--- config.mk ---
export PLATFORM = asap7
export DESIGN_NAME = mem_stage_lsu_flat
export DESIGN_NICKNAME = d
export VERILOG_FILES = /design/src/rtl/mem_stage_lsu_if.sv /design/src/rtl/mem_stage_lsu.sv /design/src/flat_wrapper.sv
export SDC_FILE = /design/constraint.sdc
export NUM_CORES = 1
export LEC_CHECK = 0
export BUFFER_PORTS_ARGS = -buffer_cell BUFx2_ASAP7_75t_R
export CAP_MARGIN = 20
export CORE_MARGIN = 1
export CORE_UTILIZATION = 55
export CORNER = TC
export CTS_CLUSTER_SIZE = 8
export DETAILED_ROUTE_END_ITERATION = 16
export HOLD_SLACK_MARGIN = 10.0
export PLACE_DENSITY_LB_ADDON = 0.15
export SYNTH_ARGS = -nofsm -noshare
export SYNTH_HDL_FRONTEND = slang
export SYNTH_SLANG_ARGS = --single-unit
export TNS_END_PERCENT = 5
--- constraint.sdc ---
# times in ps, capacitances in fF
create_clock -name clk -period 803 [get_ports clk]
set_input_delay 160.6 -clock clk [delete_from_list [all_inputs] [get_ports clk]]
set_output_delay 160.6 -clock clk [all_outputs]
set_load 1 [all_outputs]
--- src/rtl/mem_stage_lsu_if.sv ---
// EX/MEM inputs, data-memory port and MEM/WB outputs of the MEM-stage load/store unit.
// The master modport is the LSU's view; slave is the surrounding pipeline and memory.
interface mem_stage_lsu_if #(
  parameter int ADDR_W = 32,
  parameter int REG_W  = 4
);
  logic              ex_valid;
  logic              ex_mem_read;
  logic              ex_mem_write;
  logic [1:0]        ex_size;
  logic              ex_signed;
  logic [ADDR_W-1:0] ex_addr;
  logic [31:0]       ex_wdata;
  logic [REG_W-1:0]  ex_rd;
  logic              ex_reg_write;

  logic [ADDR_W-1:0] mem_address;
  logic              mem_we;
  logic [31:0]       mem_write_data;
  logic [31:0]       mem_read_data;

  logic              stall;
  logic              wb_valid;
  logic              wb_reg_write;
  logic [REG_W-1:0]  wb_rd;
  logic [31:0]       wb_data;
  logic              misalign_fault;

  modport master (
    input  ex_valid, ex_mem_read, ex_mem_write, ex_size, ex_signed,
           ex_addr, ex_wdata, ex_rd, ex_reg_write, mem_read_data,
    output mem_address, mem_we, mem_write_data, stall,
           wb_valid, wb_reg_write, wb_rd, wb_data, misalign_fault
  );

  modport slave (
    output ex_valid, ex_mem_read, ex_mem_write, ex_size, ex_signed,
           ex_addr, ex_wdata, ex_rd, ex_reg_write, mem_read_data,
    input  mem_address, mem_we, mem_write_data, stall,
           wb_valid, wb_reg_write, wb_rd, wb_data, misalign_fault
  );
endinterface

--- src/rtl/mem_stage_lsu.sv ---
// MEM-stage load/store unit: sub-word load extraction, read-modify-write sub-word stores
// with a one-cycle stall, and the MEM/WB pipeline register.
module mem_stage_lsu #(
  parameter int ADDR_W = 32,
  parameter int REG_W  = 4
) (
  input logic clk,
  input logic reset,
  mem_stage_lsu_if.master bus
);

  typedef enum logic [0:0] {
    ST_IDLE      = 1'b0,
    ST_RMW_WRITE = 1'b1
  } state_t;

  state_t      state_r;
  state_t      state_nxt_s;
  logic [31:0] merge_r;
  logic [31:0] merge_nxt_s;

  logic [1:0]  lane_s;
  logic        size_half_s;
  logic        size_word_s;
  logic        fault_s;
  logic        store_s;
  logic        sub_store_s;
  logic        load_s;
  logic [7:0]  byte_s;
  logic [15:0] half_s;
  logic [31:0] load_data_s;
  logic [31:0] merged_s;
  logic [31:0] wb_data_nxt_s;
  logic        stall_s;
  logic        mem_we_s;
  logic [31:0] mem_wdata_s;

  assign bus.mem_address    = bus.ex_addr;
  assign bus.stall          = stall_s;
  assign bus.mem_we         = mem_we_s;
  assign bus.mem_write_data = mem_wdata_s;

  // Decode access kind, alignment and the load/merge data paths.
  always_comb begin
    lane_s      = bus.ex_addr[1:0];
    size_half_s = (bus.ex_size == 2'b01);
    size_word_s = bus.ex_size[1];
    fault_s     = bus.ex_valid & (bus.ex_mem_read | bus.ex_mem_write) &
                  ((size_half_s & lane_s[0]) | (size_word_s & (lane_s != 2'b00)));
    store_s     = bus.ex_valid & bus.ex_mem_write & ~fault_s;
    sub_store_s = store_s & ~size_word_s;
    load_s      = bus.ex_valid & bus.ex_mem_read & ~bus.ex_mem_write & ~fault_s;

    case (lane_s)
      2'b00:   byte_s = bus.mem_read_data[7:0];
      2'b01:   byte_s = bus.mem_read_data[15:8];
      2'b10:   byte_s = bus.mem_read_data[23:16];
      2'b11:   byte_s = bus.mem_read_data[31:24];
      default: byte_s = 8'h00;
    endcase
    if (lane_s[1]) begin
      half_s = bus.mem_read_data[31:16];
    end else begin
      half_s = bus.mem_read_data[15:0];
    end

    case (bus.ex_size)
      2'b00:   load_data_s = {{24{bus.ex_signed & byte_s[7]}}, byte_s};
      2'b01:   load_data_s = {{16{bus.ex_signed & half_s[15]}}, half_s};
      default: load_data_s = bus.mem_read_data;
    endcase

    // Old word with only the addressed lane(s) replaced by the store data.
    merged_s = bus.mem_read_data;
    if (size_half_s) begin
      if (lane_s[1]) begin
        merged_s[31:16] = bus.ex_wdata[15:0];
      end else begin
        merged_s[15:0] = bus.ex_wdata[15:0];
      end
    end else begin
      case (lane_s)
        2'b00:   merged_s[7:0]   = bus.ex_wdata[7:0];
        2'b01:   merged_s[15:8]  = bus.ex_wdata[7:0];
        2'b10:   merged_s[23:16] = bus.ex_wdata[7:0];
        2'b11:   merged_s[31:24] = bus.ex_wdata[7:0];
        default: merged_s        = bus.mem_read_data;
      endcase
    end

    if (fault_s) begin
      wb_data_nxt_s = 32'h0000_0000;
    end else if (load_s) begin
      wb_data_nxt_s = load_data_s;
    end else begin
      wb_data_nxt_s = 32'(bus.ex_addr);
    end
  end

  // Next-state and memory-port control for the read-modify-write sequence.
  always_comb begin
    state_nxt_s = state_r;
    merge_nxt_s = merge_r;
    stall_s     = 1'b0;
    mem_we_s    = 1'b0;
    mem_wdata_s = bus.ex_wdata;
    case (state_r)
      ST_IDLE: begin
        if (sub_store_s) begin
          stall_s     = 1'b1;
          merge_nxt_s = merged_s;
          state_nxt_s = ST_RMW_WRITE;
        end else begin
          mem_we_s = store_s & ~reset;
        end
      end
      ST_RMW_WRITE: begin
        mem_we_s    = ~reset;
        mem_wdata_s = merge_r;
        state_nxt_s = ST_IDLE;
      end
      default: begin
        state_nxt_s = ST_IDLE;
      end
    endcase
  end

  // FSM state and merge buffer.
  always_ff @(posedge clk) begin
    if (reset) begin
      state_r <= ST_IDLE;
      merge_r <= 32'h0000_0000;
    end else begin
      state_r <= state_nxt_s;
      merge_r <= merge_nxt_s;
    end
  end

  // MEM/WB register: bubble on the stall cycle, store completion on the write cycle.
  always_ff @(posedge clk) begin
    if (reset) begin
      bus.wb_valid       <= 1'b0;
      bus.wb_reg_write   <= 1'b0;
      bus.wb_rd          <= {REG_W{1'b0}};
      bus.wb_data        <= 32'h0000_0000;
      bus.misalign_fault <= 1'b0;
    end else if (stall_s) begin
      bus.wb_valid       <= 1'b0;
      bus.wb_reg_write   <= 1'b0;
      bus.misalign_fault <= 1'b0;
    end else if (state_r == ST_RMW_WRITE) begin
      bus.wb_valid       <= 1'b1;
      bus.wb_reg_write   <= 1'b0;
      bus.wb_rd          <= bus.ex_rd;
      bus.wb_data        <= wb_data_nxt_s;
      bus.misalign_fault <= 1'b0;
    end else begin
      bus.wb_valid       <= bus.ex_valid;
      bus.wb_reg_write   <= bus.ex_valid & bus.ex_reg_write & ~fault_s;
      bus.wb_rd          <= bus.ex_rd;
      bus.wb_data        <= wb_data_nxt_s;
      bus.misalign_fault <= fault_s;
    end
  end

endmodule
--- src/flat_wrapper.sv ---
// flat-port wrapper written by rule: the top's interface ports become plain ports
module mem_stage_lsu_flat 
#(
  parameter int ADDR_W = 32,
  parameter int REG_W  = 4
)
  (clk, reset, bus_ex_valid, bus_ex_mem_read, bus_ex_mem_write, bus_ex_size, bus_ex_signed, bus_ex_addr, bus_ex_wdata, bus_ex_rd, bus_ex_reg_write, bus_mem_read_data, bus_mem_address, bus_mem_we, bus_mem_write_data, bus_stall, bus_wb_valid, bus_wb_reg_write, bus_wb_rd, bus_wb_data, bus_misalign_fault);
  mem_stage_lsu_if #(.ADDR_W(ADDR_W), .REG_W(REG_W)) bus_i ();
  input logic clk;
  input logic reset;
  input wire logic [$bits(bus_i.ex_valid)-1:0] bus_ex_valid;
  input wire logic [$bits(bus_i.ex_mem_read)-1:0] bus_ex_mem_read;
  input wire logic [$bits(bus_i.ex_mem_write)-1:0] bus_ex_mem_write;
  input wire logic [$bits(bus_i.ex_size)-1:0] bus_ex_size;
  input wire logic [$bits(bus_i.ex_signed)-1:0] bus_ex_signed;
  input wire logic [$bits(bus_i.ex_addr)-1:0] bus_ex_addr;
  input wire logic [$bits(bus_i.ex_wdata)-1:0] bus_ex_wdata;
  input wire logic [$bits(bus_i.ex_rd)-1:0] bus_ex_rd;
  input wire logic [$bits(bus_i.ex_reg_write)-1:0] bus_ex_reg_write;
  input wire logic [$bits(bus_i.mem_read_data)-1:0] bus_mem_read_data;
  output wire logic [$bits(bus_i.mem_address)-1:0] bus_mem_address;
  output wire logic [$bits(bus_i.mem_we)-1:0] bus_mem_we;
  output wire logic [$bits(bus_i.mem_write_data)-1:0] bus_mem_write_data;
  output wire logic [$bits(bus_i.stall)-1:0] bus_stall;
  output wire logic [$bits(bus_i.wb_valid)-1:0] bus_wb_valid;
  output wire logic [$bits(bus_i.wb_reg_write)-1:0] bus_wb_reg_write;
  output wire logic [$bits(bus_i.wb_rd)-1:0] bus_wb_rd;
  output wire logic [$bits(bus_i.wb_data)-1:0] bus_wb_data;
  output wire logic [$bits(bus_i.misalign_fault)-1:0] bus_misalign_fault;
  assign bus_i.ex_valid = bus_ex_valid;
  assign bus_i.ex_mem_read = bus_ex_mem_read;
  assign bus_i.ex_mem_write = bus_ex_mem_write;
  assign bus_i.ex_size = bus_ex_size;
  assign bus_i.ex_signed = bus_ex_signed;
  assign bus_i.ex_addr = bus_ex_addr;
  assign bus_i.ex_wdata = bus_ex_wdata;
  assign bus_i.ex_rd = bus_ex_rd;
  assign bus_i.ex_reg_write = bus_ex_reg_write;
  assign bus_i.mem_read_data = bus_mem_read_data;
  assign bus_mem_address = bus_i.mem_address;
  assign bus_mem_we = bus_i.mem_we;
  assign bus_mem_write_data = bus_i.mem_write_data;
  assign bus_stall = bus_i.stall;
  assign bus_wb_valid = bus_i.wb_valid;
  assign bus_wb_reg_write = bus_i.wb_reg_write;
  assign bus_wb_rd = bus_i.wb_rd;
  assign bus_wb_data = bus_i.wb_data;
  assign bus_misalign_fault = bus_i.misalign_fault;
  mem_stage_lsu #(.ADDR_W(ADDR_W), .REG_W(REG_W)) u_core (.clk(clk), .reset(reset), .bus(bus_i));
endmodule
**Yosys cells after proc, flatten, opt, wreduce, memory -nomap -nowiden**

Index checks and enable logic that the tools add are counted.

- Register bits after elaboration: 72
- Bits in latches: 0
- Bits in writable memories: 0
- Bits in read-only memories: 0
- Bits of input ports: 109
- Output and inout bits: 105
- Memories kept: 0

- Add/subtract/negate cells: 0
- Multiply operators: 0
- Div/mod/pow operators: 0
- Magnitude comparators: 0
- Equal/unequal tests: 4
- Shifts and indexed selects: 0
- Mux-type cells: 19
- Bitwise operators: 22
- Reductions and logical operators: 6

Operators by type and width:

| kind | count |
|---|---|
| two-way mux 32 bit | 4 |
| one-hot mux 32 bit (2 select lines) | 1 |
| two-way mux 16 bit | 3 |
| two-way mux 8 bit | 4 |
| one-hot mux 8 bit (4 select lines) | 1 |
| bitwise AND 1 bit | 15 |
| NOT 1 bit | 5 |
| equality test 2 x 1 -> 1 bit, second input constant | 2 |
| equality test 2 bit, second input constant | 2 |
| logical NOT 2 bit | 2 |
| two-way mux 1 bit | 4 |
| one-hot mux 1 bit (2 select lines) | 2 |
| OR reduction 3 bit | 1 |
| OR 1 bit | 2 |
| AND reduction 2 bit | 1 |
| nonzero test 2 bit | 1 |
| OR reduction 2 bit | 1 |

**Longest topological paths before layout**

Gate-level depths: netlist (run 1).

- Word-level depth: 10
- Gate-level depth with buffers: 8

**Worst setup path after synthesis (run 1)**

OpenSTA, ideal clock, no wires.

- Kind: input to output
- Start point: input bus_ex_size[0]
- End point: output bus_stall
- Data arrival time: 313.6 ps
- Required time: 642.4 ps
- Setup slack: 328.8 ps
- Cell stages on the path: 6
- Path through: BUFx6f -> OA21x2 -> OR4x1 -> INVx2 -> BUFx3 -> BUFx3

- Cells in the longest elaborated chain, start to end: 9

RTL lines:

| what | RTL line | source |
|---|---|---|
| start: declaration | flat_wrapper.sv:14 | `input wire logic [$bits(bus_i.ex_size)-1:0] bus_ex_size;` |
| equality test 2 x 1 -> 1 bit | mem_stage_lsu.sv:46 | `size_half_s = (bus.ex_size == 2'b01);` |
| bitwise AND 1 bit | mem_stage_lsu.sv:49 | `((size_half_s & lane_s[0]) \| (size_word_s & (lane_s != 2'b00)));` |
| OR 1 bit | mem_stage_lsu.sv:49 |  |
| bitwise AND 1 bit | mem_stage_lsu.sv:48 | `fault_s = bus.ex_valid & (bus.ex_mem_read \| bus.ex_mem_write) &` |
| NOT 1 bit | mem_stage_lsu.sv:50 | `store_s = bus.ex_valid & bus.ex_mem_write & ~fault_s;` |
| bitwise AND 1 bit | mem_stage_lsu.sv:50 |  |
| bitwise AND 1 bit | mem_stage_lsu.sv:51 | `sub_store_s = store_s & ~size_word_s;` |
| two-way mux 1 bit | mem_stage_lsu.sv:109 | `if (sub_store_s) begin` |
| two-way mux 1 bit | mem_stage_lsu.sv:107 | `case (state_r)` |
| end: declaration | flat_wrapper.sv:24 | `output wire logic [$bits(bus_i.stall)-1:0] bus_stall;` |

Every way passes these cells.

**Final worst setup path (run 1)**

- Start point: input bus_ex_size[1]
- End point: output bus_mem_we

- Cells in the longest elaborated chain, start to end: 9
- Elaborated cells on any way between the ends: 12

RTL lines:

| what | RTL line | source |
|---|---|---|
| equality test 2 x 1 -> 1 bit | mem_stage_lsu.sv:46 |  |
| bitwise AND 1 bit | mem_stage_lsu.sv:49 |  |
| OR 1 bit | mem_stage_lsu.sv:49 |  |
| bitwise AND 1 bit | mem_stage_lsu.sv:48 |  |
| NOT 1 bit | mem_stage_lsu.sv:50 |  |
| bitwise AND 1 bit | mem_stage_lsu.sv:50 |  |
| bitwise AND 1 bit (on tied branches) | mem_stage_lsu.sv:114, mem_stage_lsu.sv:51 |  |
| two-way mux 1 bit * | mem_stage_lsu.sv:109 |  |
| one-hot mux 1 bit (2 select lines) * | mem_stage_lsu.sv:107 |  |
| end: declaration | flat_wrapper.sv:22 | `output wire logic [$bits(bus_i.mem_we)-1:0] bus_mem_we;` |

Mark *: on every way between the ends. The rest lies on a longest branch, timed or not.

==> impl_metrics.ini, run 1 <==
[pwr]
power_mw = 0.281
p_per_area_nw_per_um2 = 3340
ir_drop_mv = 2.05
p_leak_nw = 70.4

[cells_and_area]
antenna_cells = 0
nets = 877
stdcell_count = 855
design_area_um2 = 84.3
final_common_cell = BUFx2
nFillCells = 760
final_layout_size_suffix_gt1_share_pct = 51.5
syn2layout_area_growth_pct = 20.8
layout_common_cells = 213 x BUFx2, 79 x INVx1, 72 x DFFHQNx1

[grt]
grt_pass1_wl_um = 2910
grtUsageTotal_pct = 12.8
grt_pass1_vias = 6007
grt_max_degree = 53
overflow = 0

[sta]
skew_ps = 3.60
timing.final.ws_setup_ps = 202
max_freq_mhz = 1660
period_needed_ps = 601
finalCritPeriodShare_pct = 74.9
final_hold_viol_count = 0
setup_viol = 0
max-slew-margin-rel_pct = 28.6
setup_tns_ps = 0
worst_pin_slew_ps = 229
rsz0062_at_grt = no
maxSlewViolCount = 0

[setup_path]
critPathBufInv = 3
arrival_ps = 440
cp-end-kind = output port
cp_data_required_time_ps = 642
path_cells = BUFx2, INVx1, OR4x1, AOI21x1, BUFx2
worstSetupPathType = in2out
crit_family = buffers and inverters
crit_path_max_incr_delay_ps = 105
cpMostUsedCell = BUFx2
worst_setup_path_start_kind = primary input
cp_slowest_cell = INVx1
worst-path-max-fanout = 41

[outcome]
outcome = complete, no violations

[drt]
wirelength_um = 1920
dr.first_iter.drc_count = 163
dr_total_vias = 6388
wl_per_cell_um = 2.25
first_pass_iters = 4
drc = 0
postRouteAntennaNets = 0
drt-vias-per-instance = 7.47

[clock_tree]
h-tree-depth = 3
cts_made_buffers = 9
clkTransAtPathRegs_ps = 26
cts_setup_buffers = 0
cts_hold_buf = 0
cts_root_buf = BUFx4
clock_latency_ps = 64
cts_tree = done
cts.sinks = 72
cts_buffer_depth = 2
cts.repair.resized = 0

[synthesis]
synth_cell_type_count = 26
synth_area_um2 = 69.8
synth_ff_type = DFFHQNx1
async_reset_ff_share_pct = 0
ys_top_cells_by_area = DFFHQNx1 30%, AND2x2 8.9%, AO21x1 8.5%
synthesis.nets = 731
postSynthCellCount = 622
synth_top_area_cell = DFFHQNx1
synth_top_area_share_pct = 30.1
seq_area_frac_synth_pct = 30.1
synth.avg_cell_area_um2 = 0.112
yosys_register_bits = 72
yosysWarnings = 1

[die]
start_util_pct = 56.1
coreArea_um2 = 124
die_area_um2 = 176
die_h_um = 13.3
boundaryPins = 214
die_w_um = 13.3
fp-row-count = 41

[place]
place_congestion = 0.560
dp.cells = 839
port_buffers = 213
dpl_cell_area_um2 = 81.9
dp_hpwl_um = 1460
post-place-ws_ps = 212

[worst_hold_path]
min_path_type = reg2reg

[flow_run]
max_cap_violations = 0
## tightest hold or removal path, delay by kind of cell (launching register included)
family                 cells  cell delay, ps
AO/OA/AOI/OAI              1              19
buffers and inverters      1               9
flip-flops                 1              51
## worst paths after layout
path | startpoint | endpoint | slack, ps | cells after the start
min reg2reg | u_core.bus.wb_rd[0] | u_core.bus.wb_rd[0] | 63 | 2
max | bus_ex_size[1] | bus_mem_we | 202 | 5
min | u_core.bus.wb_rd[0] | u_core.bus.wb_rd[0] | 63 | 2
max reg2reg | u_core.state_r | u_core.bus.wb_data[31] | 326 | 6
## synthesized netlist by cell type, drive strengths merged (19+ instances only)
cell    instances
AND2           71
AO21           68
AO32           47
OR2            41
BUF            80
DFFHQN         72
AO22           25
INV            80
OA21           43
NAND2          19
AND3           23
## registers in the layout, indices dropped and copies added, names as in the netlist
register and flops:
u_core.bus.wb_data 32, u_core.bus.misalign_fault 1, u_core.bus.wb_valid 1, u_core.merge_r 32, u_core.bus.wb_rd 4, u_core.state_r 1, u_core.bus.wb_reg_write 1
## per-stage QoR
stage	hold slack [ps]	utilization [%]
2_1_floorplan	61.9	-
3_3_place_gp	63.2	65.8
3_5_place_dp	63.8	65.8
4_1_cts	63.9	67.8
5_1_grt	65.1	67.8
6_report	63.4	67.8
## power by group
group	leakage, nW	switching [mW]	internal (mW)
Sequential	16.1	0.00181	0.112
Combinational	51.2	0.0351	0.0401
Clock	3.06	0.0415	0.0502
Total	70.4	0.0784	0.203
## layout make-up
| class | instances | area [um2] | share of cell area [%] |
|---|---|---|---|
| Clock buffer | 13 | 1.97 | 2.33 |
| Clock inverter | 3 | 0.496 | 0.588 |
| Inverter | 80 | 3.51 | 4.17 |
| Multi-Input combinational cell | 390 | 39.3 | 46.6 |
| Sequential cell | 72 | 21.0 | 24.9 |
| Tap cell | 82 | 2.39 | 2.84 |
| Timing Repair Buffer | 215 | 15.7 | 18.6 |
## cell families (layout without fill, tap and decap cells)
kind of cell / after synthesis / after routing / share of synthesized area, %
AO/OA/AOI/OAI: 210 / 210 / 33.1
buffers and inverters: 160 / 311 / 13.7
flip-flops: 72 / 72 / 30.1
AND/OR/NAND/NOR: 180 / 180 / 23.1
## metal layers
metal / vias to the layer above / global-route usage [%] / wire length, um
M1: 2429 / - / -
M2: 3254 / 28.4 / 639
M3: 577 / 24.1 / 860
M4: 128 / 5.22 / 306
M5: 0 / 5.52 / 116
M6: 0 / 0 / 0
M7: - / 0 / 0
Note: power is estimated with default switching activity, not from simulation.
==> run 2: changes to the inputs <==
--- a/config.mk
+++ b/config.mk
@@ -8,7 +8,7 @@
 export BUFFER_PORTS_ARGS = -buffer_cell BUFx2_ASAP7_75t_R
 export CAP_MARGIN = 20
 export CORE_MARGIN = 1
-export CORE_UTILIZATION = 55
+export CORE_UTILIZATION = 51
 export CORNER = TC
 export CTS_CLUSTER_SIZE = 8
 export DETAILED_ROUTE_END_ITERATION = 16
==> constraint.sdc (replaced) <==
# times in ps, capacitances in fF
create_clock -name clk -period 560 [get_ports clk]
set_input_delay 112 -clock clk [delete_from_list [all_inputs] [get_ports clk]]
set_output_delay 112 -clock clk [all_outputs]
set_load 1 [all_outputs]
==> run 2 against run 1 <==
Net effect: sequential share of layout area about the same; non-clock buffer count up 4; global-route usage down 0.39 points; via count up 1.7%; sequential cell count unchanged; first-iteration DRC count down 21%; hold slack worse by 2.1 ps; worst setup slack worse by 86 ps; highest routed layer unchanged; clock-buffer cell count down 1.
==> impl_metrics.ini, run 2 (synthesis results as in run 1) <==
[outcome]
outcome = complete, no violations

[clock_tree]
cts.repair.resized = 0
cts_hold_buf = 0
clock_latency_ps = 65
clkTransAtPathRegs_ps = 26
cts_setup_buffers = 0
cts_buffer_depth = 2
cts_tree = done
h-tree-depth = 3
cts.sinks = 72
cts_made_buffers = 9
cts_root_buf = BUFx4

[pwr]
p_leak_nw = 70.1
ir_drop_mv = 1.85
p_per_area_nw_per_um2 = 4550

[cells_and_area]
layout_common_cells = 213 x BUFx2, 79 x INVx1, 72 x DFFHQNx1
top_regs = u_core.bus.wb_data (32), u_core.merge_r (32), u_core.bus.wb_rd (4)
final_layout_size_suffix_gt1_share_pct = 51.7
nets = 881
antenna_cells = 0
design_area_um2 = 84.4
syn2layout_area_growth_pct = 20.9
final_common_cell = BUFx2

[drt]
first_pass_iters = 4
drc = 0
wirelength_um = 1960
wl_per_cell_um = 2.28
dr.first_iter.drc_count = 128
postRouteAntennaNets = 0
drt-vias-per-instance = 7.53
dr_total_vias = 6495

[grt]
grt_use_m4_pct = 4.12
grt_use_m3_pct = 22.9
grt_util_m2_pct = 28.1
grtUsageTotal_pct = 12.4
grt_pass1_wl_um = 2990
grt_max_degree = 53
grt_pass1_vias = 5888
overflow = 0
busiest_layer = M2

[setup_path]
arrival_ps = 332
worst_setup_path_start_kind = primary input
reg2reg_to = u_core.bus.wb_data[30]
startpoint = bus_ex_size[0]
r2r_cells = 6
worst-path-max-fanout = 30
worstSetupPathType = in2out
r2r_start = u_core.state_r
cp-end-kind = output port
r2r_slack_ps = 213
endpoint = bus_stall
cp_data_required_time_ps = 448

[sta]
worst_pin_slew_ps = 197
period_needed_ps = 444
finalCritPeriodShare_pct = 79.3
setup_viol = 0
setup_tns_ps = 0
maxSlewViolCount = 0
skew_ps = 4.18
max_freq_mhz = 2250
final_hold_viol_count = 0
max-slew-margin-rel_pct = 38.5
rsz0062_at_grt = no

[die]
coreArea_um2 = 135
die_area_um2 = 188
die_w_um = 13.7
die_h_um = 13.7
fp-row-count = 43
boundaryPins = 214
start_util_pct = 51.6

[place]
port_buffers = 213
place_congestion = 0.567
dpl_cell_area_um2 = 82.3
dp_hpwl_um = 1500

[worst_hold_path]
min_path_type = in2reg

[flow_run]
max_cap_violations = 0
## run 2: cell types whose count changed in the layout (fill, tap and decap cells not counted), sizes merged
cell  before  now
BUF      228  231
INV       82   83
## run 2: how the worst min path moves through the flow
| stage | startpoint | end | slack [ps] | cells after the start |
|---|---|---|---|---|
| after global placement | u_core.merge_r[9] | u_core.merge_r[9] | 63 | 2 |
| after floorplan | u_core.merge_r[10] | u_core.merge_r[10] | 62 | 2 |
| after detailed placement | u_core.merge_r[9] | u_core.merge_r[9] | 63 | 2 |
| after global routing | bus_ex_reg_write | u_core.bus.wb_reg_write | 56 | 2 |
| final | bus_ex_reg_write | u_core.bus.wb_reg_write | 61 | 2 |
| after CTS | bus_ex_reg_write | u_core.bus.wb_reg_write | 60 | 2 |
## run 2: power breakdown
group          total [mW]  leakage [nW]  internal (mW)  switching, mW
registers           0.163          16.1          0.161        0.00218
logic               0.109          51.7         0.0577         0.0511
clock network       0.112          2.30         0.0513         0.0604
## run 2: cell type report
cell class,instances,area (um2)
Fill cell,805,51.0
Multi-Input combinational cell,390,39.3
Sequential cell,72,21.0
Timing Repair Buffer,219,16.1
Inverter,80,3.51
Tap cell,86,2.51
Clock buffer,12,1.44
Clock inverter,4,0.598
## run 2: through the flow
stage	power (mW)	worst slack [ps]	std cells	util, %	hold slack (ps)
6_report	0.384	116	863	62.3	61.3
2_1_floorplan	0.243	183	622	-	61.9
4_1_cts	0.384	125	863	62.3	59.8
3_5_place_dp	0.278	84.8	847	60.8	63.4
3_3_place_gp	0.277	93.3	847	60.8	63.0
5_1_grt	0.394	112	863	62.3	56.3
## run 2: critical path, cell delays in order
cell and delay (ps):
BUFx2 46, OA21x2 42, OR4x1 47, INVx2 39
BUFx2 33
## run 2: routing by layer
metal | routed length, um | share of wire [%]
M7 | 0 | 0
M6 | 0 | 0
M5 | 123 | 6.3
M4 | 261 | 13
M3 | 876 | 45
M2 | 702 | 36
==> run 3: changes to the inputs <==
==> constraint.sdc (replaced) <==
# times in ps, capacitances in fF
create_clock -name clk -period 410 [get_ports clk]
set_input_delay 82 -clock clk [delete_from_list [all_inputs] [get_ports clk]]
set_output_delay 82 -clock clk [all_outputs]
set_load 1 [all_outputs]
==> run 3 against run 2 <==
Net effect: register-to-register slack got worse by 93 ps; sequential share of layout area decreased by 0.34 points; via count decreased by 0.72%; final cell count increased by 0.93%; critical path depth increased by 1; die area unchanged; hold slack got worse by 28 ps; total power increased by 46%; core utilization increased by 0.87 points; clock-buffer cell count increased by 1; clock skew decreased by 0.72 ps; first-iteration DRC count increased by 13%; critical endpoint unchanged.
==> impl_metrics.ini, run 3 (synthesis results as in run 1) <==
[setup_path]
worstSetupPathType = in2out
crit_path_max_incr_delay_ps = 47
crit_family = buffers and inverters
cpMostUsedCell = BUFx2
arrival_ps = 280
critPathBufInv = 4
cp-end-kind = output port
cp_data_required_time_ps = 328
worst_setup_path_start_kind = primary input
cp_slowest_cell = OR4x1
path_cells = BUFx2, OA21x2, OR4x1, INVx2, BUFx3, BUFx2
worst-path-max-fanout = 12

[clock_tree]
cts.repair.resized = 0
cts_root_buf = BUFx4
cts_tree = done
clock_latency_ps = 64
clkTransAtPathRegs_ps = 24
cts_buffer_depth = 2
h-tree-depth = 3
cts_made_buffers = 9
cts_setup_buffers = 0
cts_hold_buf = 0
cts.sinks = 72

[worst_hold_path]
min_path_type = in2reg

[drt]
m4_wirelength_um = 254
postRouteAntennaNets = 0
wl_per_cell_um = 2.29
first_pass_iters = 4
wirelength_um = 2000
dr.first_iter.drc_count = 145
wl_m3_um = 882
drc = 0
drt-vias-per-instance = 7.40
wl_m2_um = 719
dr_total_vias = 6448

[cells_and_area]
top_regs = u_core.bus.wb_data (32), u_core.merge_r (32), u_core.bus.wb_rd (4)
multi_input_area_um2 = 39.3
area.sequential_um2 = 21.0
layout_common_cells = 213 x BUFx2, 79 x INVx1, 72 x DFFHQNx1
nFillCells = 790
antenna_cells = 0
syn2layout_area_growth_pct = 22.6
final_common_cell = BUFx2
nets = 889
final_layout_size_suffix_gt1_share_pct = 52.2

[die]
boundaryPins = 214
start_util_pct = 51.6
die_area_um2 = 188
die_w_um = 13.7
die_h_um = 13.7
coreArea_um2 = 135
fp-row-count = 43

[sta]
max-slew-margin-rel_pct = 62.2
period_needed_ps = 362
rsz0062_at_grt = no
maxSlewViolCount = 0
skew_ps = 3.47
final_hold_viol_count = 0
worst_pin_slew_ps = 121
setup_tns_ps = 0
max_freq_mhz = 2760
hold_ws_ps = 33.4
finalCritPeriodShare_pct = 88.2
setup_viol = 0
timing.final.ws_setup_ps = 48.3

[place]
place_congestion = 0.574
port_buffers = 213
post-place-ws_ps = 44.0
dp_hpwl_um = 1550

[pwr]
p_leak_nw = 72.5
ir_drop_mv = 3.39
p_per_area_nw_per_um2 = 6570

[grt]
overflow = 0
grt_pass1_wl_um = 3050
grt_max_degree = 47
grtUsageTotal_pct = 12.7
grt_pass1_vias = 6023

[outcome]
outcome = complete, no violations

[flow_run]
max_cap_violations = 0
-- run 3: changes by cell type in the layout (fill, tap and decap cells not counted) --
cell,delta
BUFx3,+6
BUFx24,+2
BUFx6f,+2
BUFx10,-1
CKINVDCx5p33,-1
INVx5,-1
INVx6,+1
-- run 3: stage by stage --
step | cells | total power, mW | area [um2] | utilization, %
6_report | 871 | 0.562 | 85.6 | 63.2
5_1_grt | 871 | 0.577 | 85.6 | 63.2
4_1_cts | 871 | 0.563 | 85.6 | 63.2
3_5_place_dp | 855 | 0.382 | 83.1 | 61.4
3_3_place_gp | 855 | 0.380 | 83.1 | 61.4
2_1_floorplan | 622 | 0.332 | 69.8 | -
-- run 3: final cells by class --
| cell class | instances | area share [%] |
|---|---|---|
| well taps | 86 | 2.93 |
| flip-flops and latches | 72 | 24.5 |
| inverters | 80 | 4.11 |
| clock inverters | 3 | 0.341 |
| repair buffers | 227 | 19.7 |
| clock buffers | 13 | 2.47 |
| multi-input cells | 390 | 45.9 |
-- run 3: power by group --
group          internal [mW]  switching (mW)  total, mW
Sequential             0.220         0.00303      0.223
Clock                  0.107          0.0818      0.188
Combinational         0.0800          0.0704      0.150
Total                  0.407           0.155      0.562
-- run 3: path summary, 6_finish.rpt --
kind / start / endpoint / slack [ps] / depth (start not counted)
min: bus_ex_reg_write / u_core.bus.wb_reg_write / 33 / 2
min reg2reg: u_core.bus.wb_rd[2] / u_core.bus.wb_rd[2] / 63 / 2
max: bus_ex_size[1] / bus_stall / 48 / 6
max reg2reg: u_core.state_r / u_core.bus.wb_data[29] / 119 / 7
-- run 3: per-layer routing --
| metal | vias to the layer above | global-route usage (%) | part of all wire, % |
|---|---|---|---|
| M1 | 2453 | - | - |
| M6 | 0 | 0 | 0 |
| M3 | 548 | 23.6 | 44 |
| M5 | 0 | 6.43 | 7.0 |
| M4 | 146 | 4.18 | 13 |
| M7 | - | 0 | 0 |
| M2 | 3301 | 28.1 | 36 |
